--- src/rtl/clkmgra_lock_seq.sv ---
// Reset sequencer and lock supervisor for the clock manager, clocked from the free-running board clock.
// Optional diagnostics (RETRY_CNT, sticky LOCK_LOST) are built when CLKMGRA_LOCK_SEQ_DIAG_EN is defined.
module clkmgra_lock_seq #(
    parameter int unsigned RST_CYCLES    = 16,
    parameter int unsigned LOCK_TIMEOUT  = 1_000_000,
    parameter int unsigned STABLE_CYCLES = 1024,
    parameter int unsigned MAX_RETRY     = 0
) (
    input  logic       CLK,
    input  logic       RST,
    input  logic       LOCKED_IN,
    output logic       DCM_RST,
    output logic       SYS_RST,
    output logic       READY,
    output logic       FAIL,
    output logic [7:0] RETRY_CNT,
    output logic       LOCK_LOST
);

    localparam int unsigned MAX_AB = (RST_CYCLES > LOCK_TIMEOUT) ? RST_CYCLES : LOCK_TIMEOUT;
    localparam int unsigned MAXP   = (MAX_AB > STABLE_CYCLES) ? MAX_AB : STABLE_CYCLES;
    localparam int unsigned CW     = (MAXP > 1) ? $clog2(MAXP) : 1;

    localparam logic [CW-1:0] PULSE_LD   = CW'(RST_CYCLES - 1);
    localparam logic [CW-1:0] TIMEOUT_LD = CW'(LOCK_TIMEOUT - 1);
    localparam logic [CW-1:0] STABLE_LD  = CW'(STABLE_CYCLES - 1);

    typedef enum logic [2:0] {
        ST_PULSE,
        ST_WAIT_LOCK,
        ST_STABLE,
        ST_RUN,
        ST_FAIL
    } state_t;

    state_t        state, state_n;
    logic [CW-1:0] cnt, cnt_n;
    logic [7:0]    rty, rty_n;
    logic          lock_m, lock_s;
    logic          retry;

    // LOCKED_IN is asynchronous to CLK; lock_s is the only consumer.
    always_ff @(posedge CLK or posedge RST) begin
        if (RST) begin
            lock_m <= 1'b0;
            lock_s <= 1'b0;
        end else begin
            lock_m <= LOCKED_IN;
            lock_s <= lock_m;
        end
    end

    always_ff @(posedge CLK or posedge RST) begin
        if (RST) begin
            state <= ST_PULSE;
            cnt   <= PULSE_LD;
            rty   <= '0;
        end else begin
            state <= state_n;
            cnt   <= cnt_n;
            rty   <= rty_n;
        end
    end

    always_comb begin
        state_n = state;
        cnt_n   = cnt;
        rty_n   = rty;
        retry   = 1'b0;
        case (state)
            ST_PULSE: begin
                if (cnt == '0) begin
                    state_n = ST_WAIT_LOCK;
                    cnt_n   = TIMEOUT_LD;
                end else begin
                    cnt_n = cnt - CW'(1);
                end
            end
            ST_WAIT_LOCK: begin
                // Lock is checked before the timeout so it wins on the final cycle.
                if (lock_s) begin
                    state_n = ST_STABLE;
                    cnt_n   = STABLE_LD;
                end else if (cnt == '0) begin
                    retry = 1'b1;
                end else begin
                    cnt_n = cnt - CW'(1);
                end
            end
            ST_STABLE: begin
                if (!lock_s) begin
                    retry = 1'b1;
                end else if (cnt == '0) begin
                    state_n = ST_RUN;
                end else begin
                    cnt_n = cnt - CW'(1);
                end
            end
            ST_RUN: begin
                if (!lock_s) begin
                    retry = 1'b1;
                end
            end
            default: begin
                state_n = ST_FAIL;
            end
        endcase

        if (retry) begin
            rty_n = (rty == 8'hFF) ? rty : rty + 8'd1;
            if ((MAX_RETRY != 0) && (32'(rty_n) >= MAX_RETRY)) begin
                state_n = ST_FAIL;
            end else begin
                state_n = ST_PULSE;
                cnt_n   = PULSE_LD;
            end
        end
    end

    // Outputs are decoded from the next state so they change on the same edge as the state.
    always_ff @(posedge CLK or posedge RST) begin
        if (RST) begin
            DCM_RST <= 1'b1;
            SYS_RST <= 1'b1;
            READY   <= 1'b0;
            FAIL    <= 1'b0;
        end else begin
            DCM_RST <= (state_n == ST_PULSE) || (state_n == ST_FAIL);
            SYS_RST <= (state_n != ST_RUN);
            READY   <= (state_n == ST_RUN);
            FAIL    <= (state_n == ST_FAIL);
        end
    end

`ifdef CLKMGRA_LOCK_SEQ_DIAG_EN
    assign RETRY_CNT = rty;

    always_ff @(posedge CLK or posedge RST) begin
        if (RST) begin
            LOCK_LOST <= 1'b0;
        end else if ((state == ST_RUN) && !lock_s) begin
            LOCK_LOST <= 1'b1;
        end
    end
`else
    assign RETRY_CNT = 8'h00;
    assign LOCK_LOST = 1'b0;
`endif

endmodule

--- config.mk ---
export PLATFORM = asap7
export DESIGN_NAME = clkmgra_lock_seq
export DESIGN_NICKNAME = d
export VERILOG_FILES = /design/src/rtl/clkmgra_lock_seq.sv
export SDC_FILE = /design/constraint.sdc
export NUM_CORES = 1
export LEC_CHECK = 0
export ABC_AREA = 1
export BUFFER_PORTS_ARGS = -buffer_cell BUFx2_ASAP7_75t_R
export CAP_MARGIN = 5
export CORE_ASPECT_RATIO = 1.2
export CORE_MARGIN = 1
export CORE_UTILIZATION = 60
export CORNER = TC
export CTS_CLUSTER_DIAMETER = 15
export DETAILED_ROUTE_END_ITERATION = 16
export GPL_ROUTABILITY_DRIVEN = 0
export GPL_TIMING_DRIVEN = 0
export PLACE_DENSITY_LB_ADDON = 0.25
export SETUP_SLACK_MARGIN = 5.0
export SLEW_MARGIN = 20
export SYNTH_ARGS = -nofsm -noshare
export SYNTH_HDL_FRONTEND = slang
export SYNTH_SLANG_ARGS = --single-unit
export TNS_END_PERCENT = 1
--- constraint.sdc ---
# times in ps, capacitances in fF
create_clock -name CLK -period 930 [get_ports CLK]
set_clock_uncertainty 10 [all_clocks]
set_input_delay 232.5 -clock CLK [delete_from_list [all_inputs] [get_ports CLK]]
set_output_delay 232.5 -clock CLK [all_outputs]
set_load 1 [all_outputs]
# After elaboration in Yosys (flattened, before gate mapping)
# Index checks and enable logic that the tools add are counted.
[classes]
add_sub_neg = 1
eq_ne = 7
n_mux = 16
reduce_logical = 7
[op_table]
columns = ["cell", "n"]
rows = [
  ["$mux W20", 5],
  ["$pmux W20 S3", 1],
  ["$logic_not A20 Y1", 1],
  ["$sub A20 B1 Y20 const B", 1],
  ["$mux W3", 5],
  ["$pmux W3 S4", 1],
  ["$eq A3 B2 Y1 const B", 3],
  ["$logic_not A3 Y1", 2],
  ["$reduce_bool A4 Y1", 1],
  ["$eq A3 B1 Y1 const B", 1],
  ["$eq A3 B3 Y1 const B", 1],
  ["$mux W1", 3],
  ["$ne A3 B2 Y1 const B", 1],
  ["$ne A3 B3 Y1 const B", 1],
  ["$pmux W1 S2", 1],
  ["$reduce_and A2 Y1", 1],
  ["$reduce_or A2 Y1", 1],
  ["$logic_or A1 B1 Y1", 1],
]
[word_totals]
regBits = 29
inputBits = 3
out_inout_bits = 13

# Depth between registers and ports, before layout
# Gate-level depths: netlist (run 1).
[depth]
depth_word = 7
ltp_mapped = 10
depth_no_buf = 9

# Worst setup path after synthesis (run 1)
# Ideal clock, no wire load.
[synth_path]
kind = "register -> register"
startpoint = "register cnt[0]"
endpoint = "register cnt[17]"
arrival_time_ps = 285.8
required_ps = 895.0
path_slack_ps = 609.1
stages_incl_launch_ff = 10
n_path_buf = 0
synth_period_minus_slack_ps = 320.9
path_cell_list = "DFFASRHQNx1 -> NAND2x2 -> NOR2x2 -> NAND2x2 -> NOR3x2 -> AOI21x1 -> NAND2x2 -> INVx3 -> NAND2x2 -> AOI21x1"
[synth_via]
elab_chain_len = 6
word_cells_on_any_way = 14
classes_between = "1 x add/sub; 1 x eq/ne; 9 x mux; 3 x reduce/logical"
[synth_lines]
columns = ["element", "line", "source"]
rows = [
  ["start, declared", "37", "logic [CW-1:0] cnt, cnt_n;"],
  ["start signal, assigned", "60", "cnt <= cnt_n;"],
  ["parallel branches: the longest is 6 deep, another holds $sub A20 B1 Y20", "-", ""],
]
# Parallel ways; which one is timed is not known. The select of a mux whose other input is x is not followed.
# A chain may end at the register's enable or synchronous reset.

# Worst setup path in the final report (run 1)
[layout_path]
startpoint = "register SYS_RST"
endpoint = "output port SYS_RST"
[layout_rtl]
columns = ["element", "line", "source"]
rows = [
  ["start, declared", "13", "output logic SYS_RST,"],
  ["start signal, assigned", "129", "SYS_RST <= (state_n != ST_RUN);"],
]
# No word-level cell between the ends.

==> out/metrics.csv, run 1 <==
metric,value,unit
status,"complete, no violations",
finalSetupTns,0,ps
crit_fanout,1,
die_area,73.1,um^2
grt_max_degree,28,
dr_total_vias,1533,
first_global_vias,1533,
synth_seq_area_share,39.8,%
seq_area,10.2,um^2
num_rows,26,
clock-root-buffer,BUFx2,
grt_pass1_wl,641,um
final_core_utilization,71.2,%
finalSetupViolations,0,
core_area,41.7,um^2
period_share,41.8,%
yosysTopAreaCell,DFFASRHQNx1,
crit_arrival,147,ps
viasPerCell,5.40,
cts.sinks,27,
clock_latency,52,ps
syn_inst,186,
dp_hpwl,286,um
synth_top_area_share,39.8,%
leakage,0.0216,uW
cts_buffer_depth,2,
ctsHtreeMaxLevel,1,
die_w,7.98,um
yosysWarnings,1,
routed_wl,360,um
port_buffers,5,
critical_path_class,flip-flop to primary output,
end_kind,primary output,
setup_ws,541,ps
dpl_worst_slack,529,ps
n_antenna_cell,0,
report.final.slew_viol_count,0,
final_cell_mix,"DFFASRHQNx1, TIEHIx1, NAND2x1",
worstMarginPinSlew,97.6,ps
wl_per_cell,1.27,um
rsz0062_at_grt,no,
ios,16,
grt_usage,6.95,%
hold_viol_final,0,
area_delta_synth_final,15.5,%
syn_area,25.7,um^2
drt_iter0_drc,24,
overflow,0,
max-vdd-ir-drop,0.000840,V
fmax,2.57,GHz
fp.dieH,9.17,um
start_util,61.6,%
post_cts_resize_count,0,
synthArstFlopShare,100,%
first_pass_iters,3,
slew_headroom,69.5,%
synth.distinct_cells,28,
ys_dominant_reg_cell,DFFASRHQNx1,
synth_seq_cells,27,
fillers,243,
cp.required,688,ps
clk_pin_slew,46,ps
netlist_top_cells_area,"DFFASRHQNx1, NAND2x1, NOR2x1",
worst_setup_path_start_kind,flip-flop,
drc,0,
syn_avg_cell_area,0.138,um^2
drive_above_1_share,24.6,%
maxCapViolCount,0,
min_period,389,ps
hold_class,flip-flop to flip-flop,
power_density,3980,nW/um^2
cts_buffers,3,
fin_nets,236,
cts_hold_buf,0,
ant_nets,0,
cts_tree,built,
postCtsSetupRepairBufs,0,
multi_input_area,13.2,um^2
-- metrics by stage --
stage | area (um^2) | hold WS, ps | power (uW) | instances
6_report | 29.7 | 34.6 | 118 | 284
2_1_floorplan | 27.2 | 36.6 | 100 | 221
4_1_cts | 29.4 | 34.8 | 118 | 282
3_5_place_dp | 29.1 | 37.3 | 105 | 278
5_1_grt | 29.7 | 36.9 | 123 | 284
3_3_place_gp | 29.1 | 36.9 | 104 | 278
-- layout make-up --
type | instances | area share (%)
Sequential cell | 27 | 34.5
Multi-Input combinational cell | 119 | 44.3
Buffer | 15 | 3.98
Inverter | 23 | 3.49
Timing Repair Buffer | 7 | 2.21
Tie cell | 37 | 5.45
Tap cell | 52 | 5.11
Clock buffer | 4 | 0.982
-- logic make-up after synthesis --
family	count (synthesis)	share of synthesized area, %
AND/OR/NAND/NOR	76	29.8
buffers and inverters	38	8.62
AO/OA/AOI/OAI	33	15.2
flip-flops	27	39.8
XOR/XNOR	10	6.24
other	2	0.340
-- final timing paths --
check                         from      end  slack [ps]  depth (start not counted)
setup / recovery           SYS_RST  SYS_RST         541                          2
hold reg to reg             lock_m   lock_s          35                          1
min in group asynchronous      RST  cnt[13]         181                          2
hold / removal              lock_m   lock_s          35                          1
max in group asynchronous      RST   cnt[0]         649                          3
setup reg to reg            cnt[0]  cnt[17]         582                          9
-- sequential cells by signal, summed over array words and instances, names as in the netlist --
name     flops
DCM_RST      1
READY        1
SYS_RST      1
cnt         20
lock_m       1
lock_s       1
state        2
-- where the power goes --
part | internal [uW] | switching (uW) | leakage [uW]
Clock | 4.42 | 10.2 | 0.000273
Combinational | 25.1 | 28.8 | 0.0169
Sequential | 39.2 | 10.7 | 0.00439
Total | 68.7 | 49.6 | 0.0216
-- critical path, stage by stage (launching register included) --
cell         delay (ps)
DFFASRHQNx1          64
INVx1                11
BUFx2                19
-- cells in the mapped netlist (all sizes together) (3+ instances only) --
| library cell | count |
|---|---|
| NOR2 | 26 |
| AND2 | 5 |
| XNOR2 | 4 |
| NAND2 | 33 |
| DFFASRHQN | 27 |
| XOR2 | 6 |
| OAI21 | 11 |
| OA21 | 4 |
| AOI21 | 9 |
| BUF | 15 |
| AND3 | 3 |
| OAI22 | 4 |
| INV | 23 |
| NAND3 | 3 |
| OR4 | 3 |
-- metal layers --
layer,vias up,wire [um],track usage [%]
M1,625,-,-
M2,847,130,15.2
M3,46,199,14.8
M4,15,21,1.67
M5,0,9,2.13
M6,0,0,0
M7,-,0,0
(Power assumes the default switching activity.)
==> run 2, diff against run 1 <==
- CORE_UTILIZATION: 60 -> 59
- clock period: 930 -> 393 ps (I/O delays scaled with it)
==> out/metrics.csv, run 2 (same netlist as run 1, synthesis figures left out) <==
metric,value,unit
leakage,0.0216,uW
crit_top_cell,NAND2x2,
min_period,352,ps
port_buffers,5,
hold_class,input pin to flip-flop,
postCtsSetupRepairBufs,0,
viasPerCell,5.45,
grt_usage,6.15,%
critical_path_buf_inv_count,1,
top_regs,"cnt (20), state (2)",
ctsHtreeMaxLevel,1,
first_global_vias,1394,
grt_max_degree,28,
wl_per_cell,1.29,um
rsz0062_at_grt,no,
clk_pin_slew,49,ps
die_area,74.1,um^2
setup_ws,41.0,ps
dp_hpwl,293,um
fp.dieH,9.23,um
ant_nets,0,
n_antenna_cell,0,
die_w,8.03,um
cts_tree,built,
num_rows,26,
start_util,61.1,%
worstMarginPinSlew,93.9,ps
finalSetupTns,0,ps
clock_latency,53,ps
cts_buffer_depth,2,
status,"complete, no violations",
drc,0,
slowest_delay,95,ps
maxCapViolCount,0,
first_pass_iters,2,
hold_viol_final,0,
multi_input_area,13.2,um^2
fmax,2.84,GHz
clock-root-buffer,BUFx2,
report.final.slew_viol_count,0,
crit_fanout,9,
drt_iter0_drc,8,
drive_above_1_share,24.6,%
end_kind,flip-flop,
grt_pass1_wl,594,um
worst_setup_path_start_kind,flip-flop,
dp.cells,278,
largest_reg_flops,20,
area_delta_synth_final,15.6,%
fin_nets,236,
routed_wl,367,um
crit_slowest_cell,DFFASRHQNx1,
dr_total_vias,1548,
cts.sinks,27,
final_cell_mix,"DFFASRHQNx1, TIEHIx1, NAND2x1",
ios,16,
dpl_worst_slack,48.4,ps
final_cells,284,
overflow,0,
fillers,228,
cts_buffers,3,
seq_area,10.2,um^2
period_share,89.6,%
crit_chain,"NAND2x2, NOR2x2, NAND2x2, NOR3x2, AOI21x1, NAND2x2, INVx3, NAND2x2, AOI21x1",
core_area,42.1,um^2
critical_path_class,flip-flop to flip-flop,
wl_m3,197,um
m2_length,140,um
slew_headroom,70.7,%
cts_hold_buf,0,
finalSetupViolations,0,
crit_arrival,376,ps
max_flop_register,cnt,
max-vdd-ir-drop,0.00211,V
cp.required,417,ps
critPathTopFamily,simple AND/OR/NAND/NOR gates,
power_density,9430,nW/um^2
wl_m4,20,um
post_cts_resize_count,0,
-- run 2: changes by cell type in the layout (fill, tap and decap cells not counted), sizes merged --
cell | previous run | this run
BUF | 26 | 25
INV | 23 | 24
-- run 2: path summary, 6_finish.rpt --
check,start,end,slack (ps),cells past startpoint
max reg2reg,cnt[0],cnt[19],41,9
min,LOCKED_IN,lock_m,26,1
min in group asynchronous,RST,cnt[14],47,2
max,cnt[0],cnt[19],41,9
min reg2reg,lock_m,lock_s,35,1
max in group asynchronous,RST,cnt[2],250,3
-- run 2: area by class of cell --
type	instances	share of cell area [%]
Sequential cell	27	34.4
Tie cell	37	5.45
Clock inverter	1	0.294
Multi-Input combinational cell	119	44.3
Buffer	15	3.97
Timing Repair Buffer	7	2.21
Clock buffer	3	0.736
Inverter	23	3.48
Tap cell	52	5.10
-- run 2: through the flow --
step	area [um^2]	hold slack, ps	total power [uW]	utilization [%]
after CTS	29.4	26.0	281	69.9
after detailed placement	29.1	37.4	247	69.2
after global routing	29.7	22.2	292	70.6
after global placement	29.1	37.0	246	69.2
final	29.7	26.2	280	70.6
after floorplan	27.2	36.6	236	-
-- run 2: power breakdown --
part / total, uW / switching (uW) / internal [uW]
Sequential: 118 / 25.5 / 92.7
Combinational: 128 / 68.3 / 59.4
Clock: 34.3 / 25.0 / 9.27
-- run 2: layer usage --
layer,vias to the layer above,share of wire (%),track usage (%)
M7,-,0,0
M6,0,0,0
M5,0,2.5,1.84
M4,14,5.4,1.54
M3,54,54,14.0
M2,855,38,12.3
M1,625,-,-
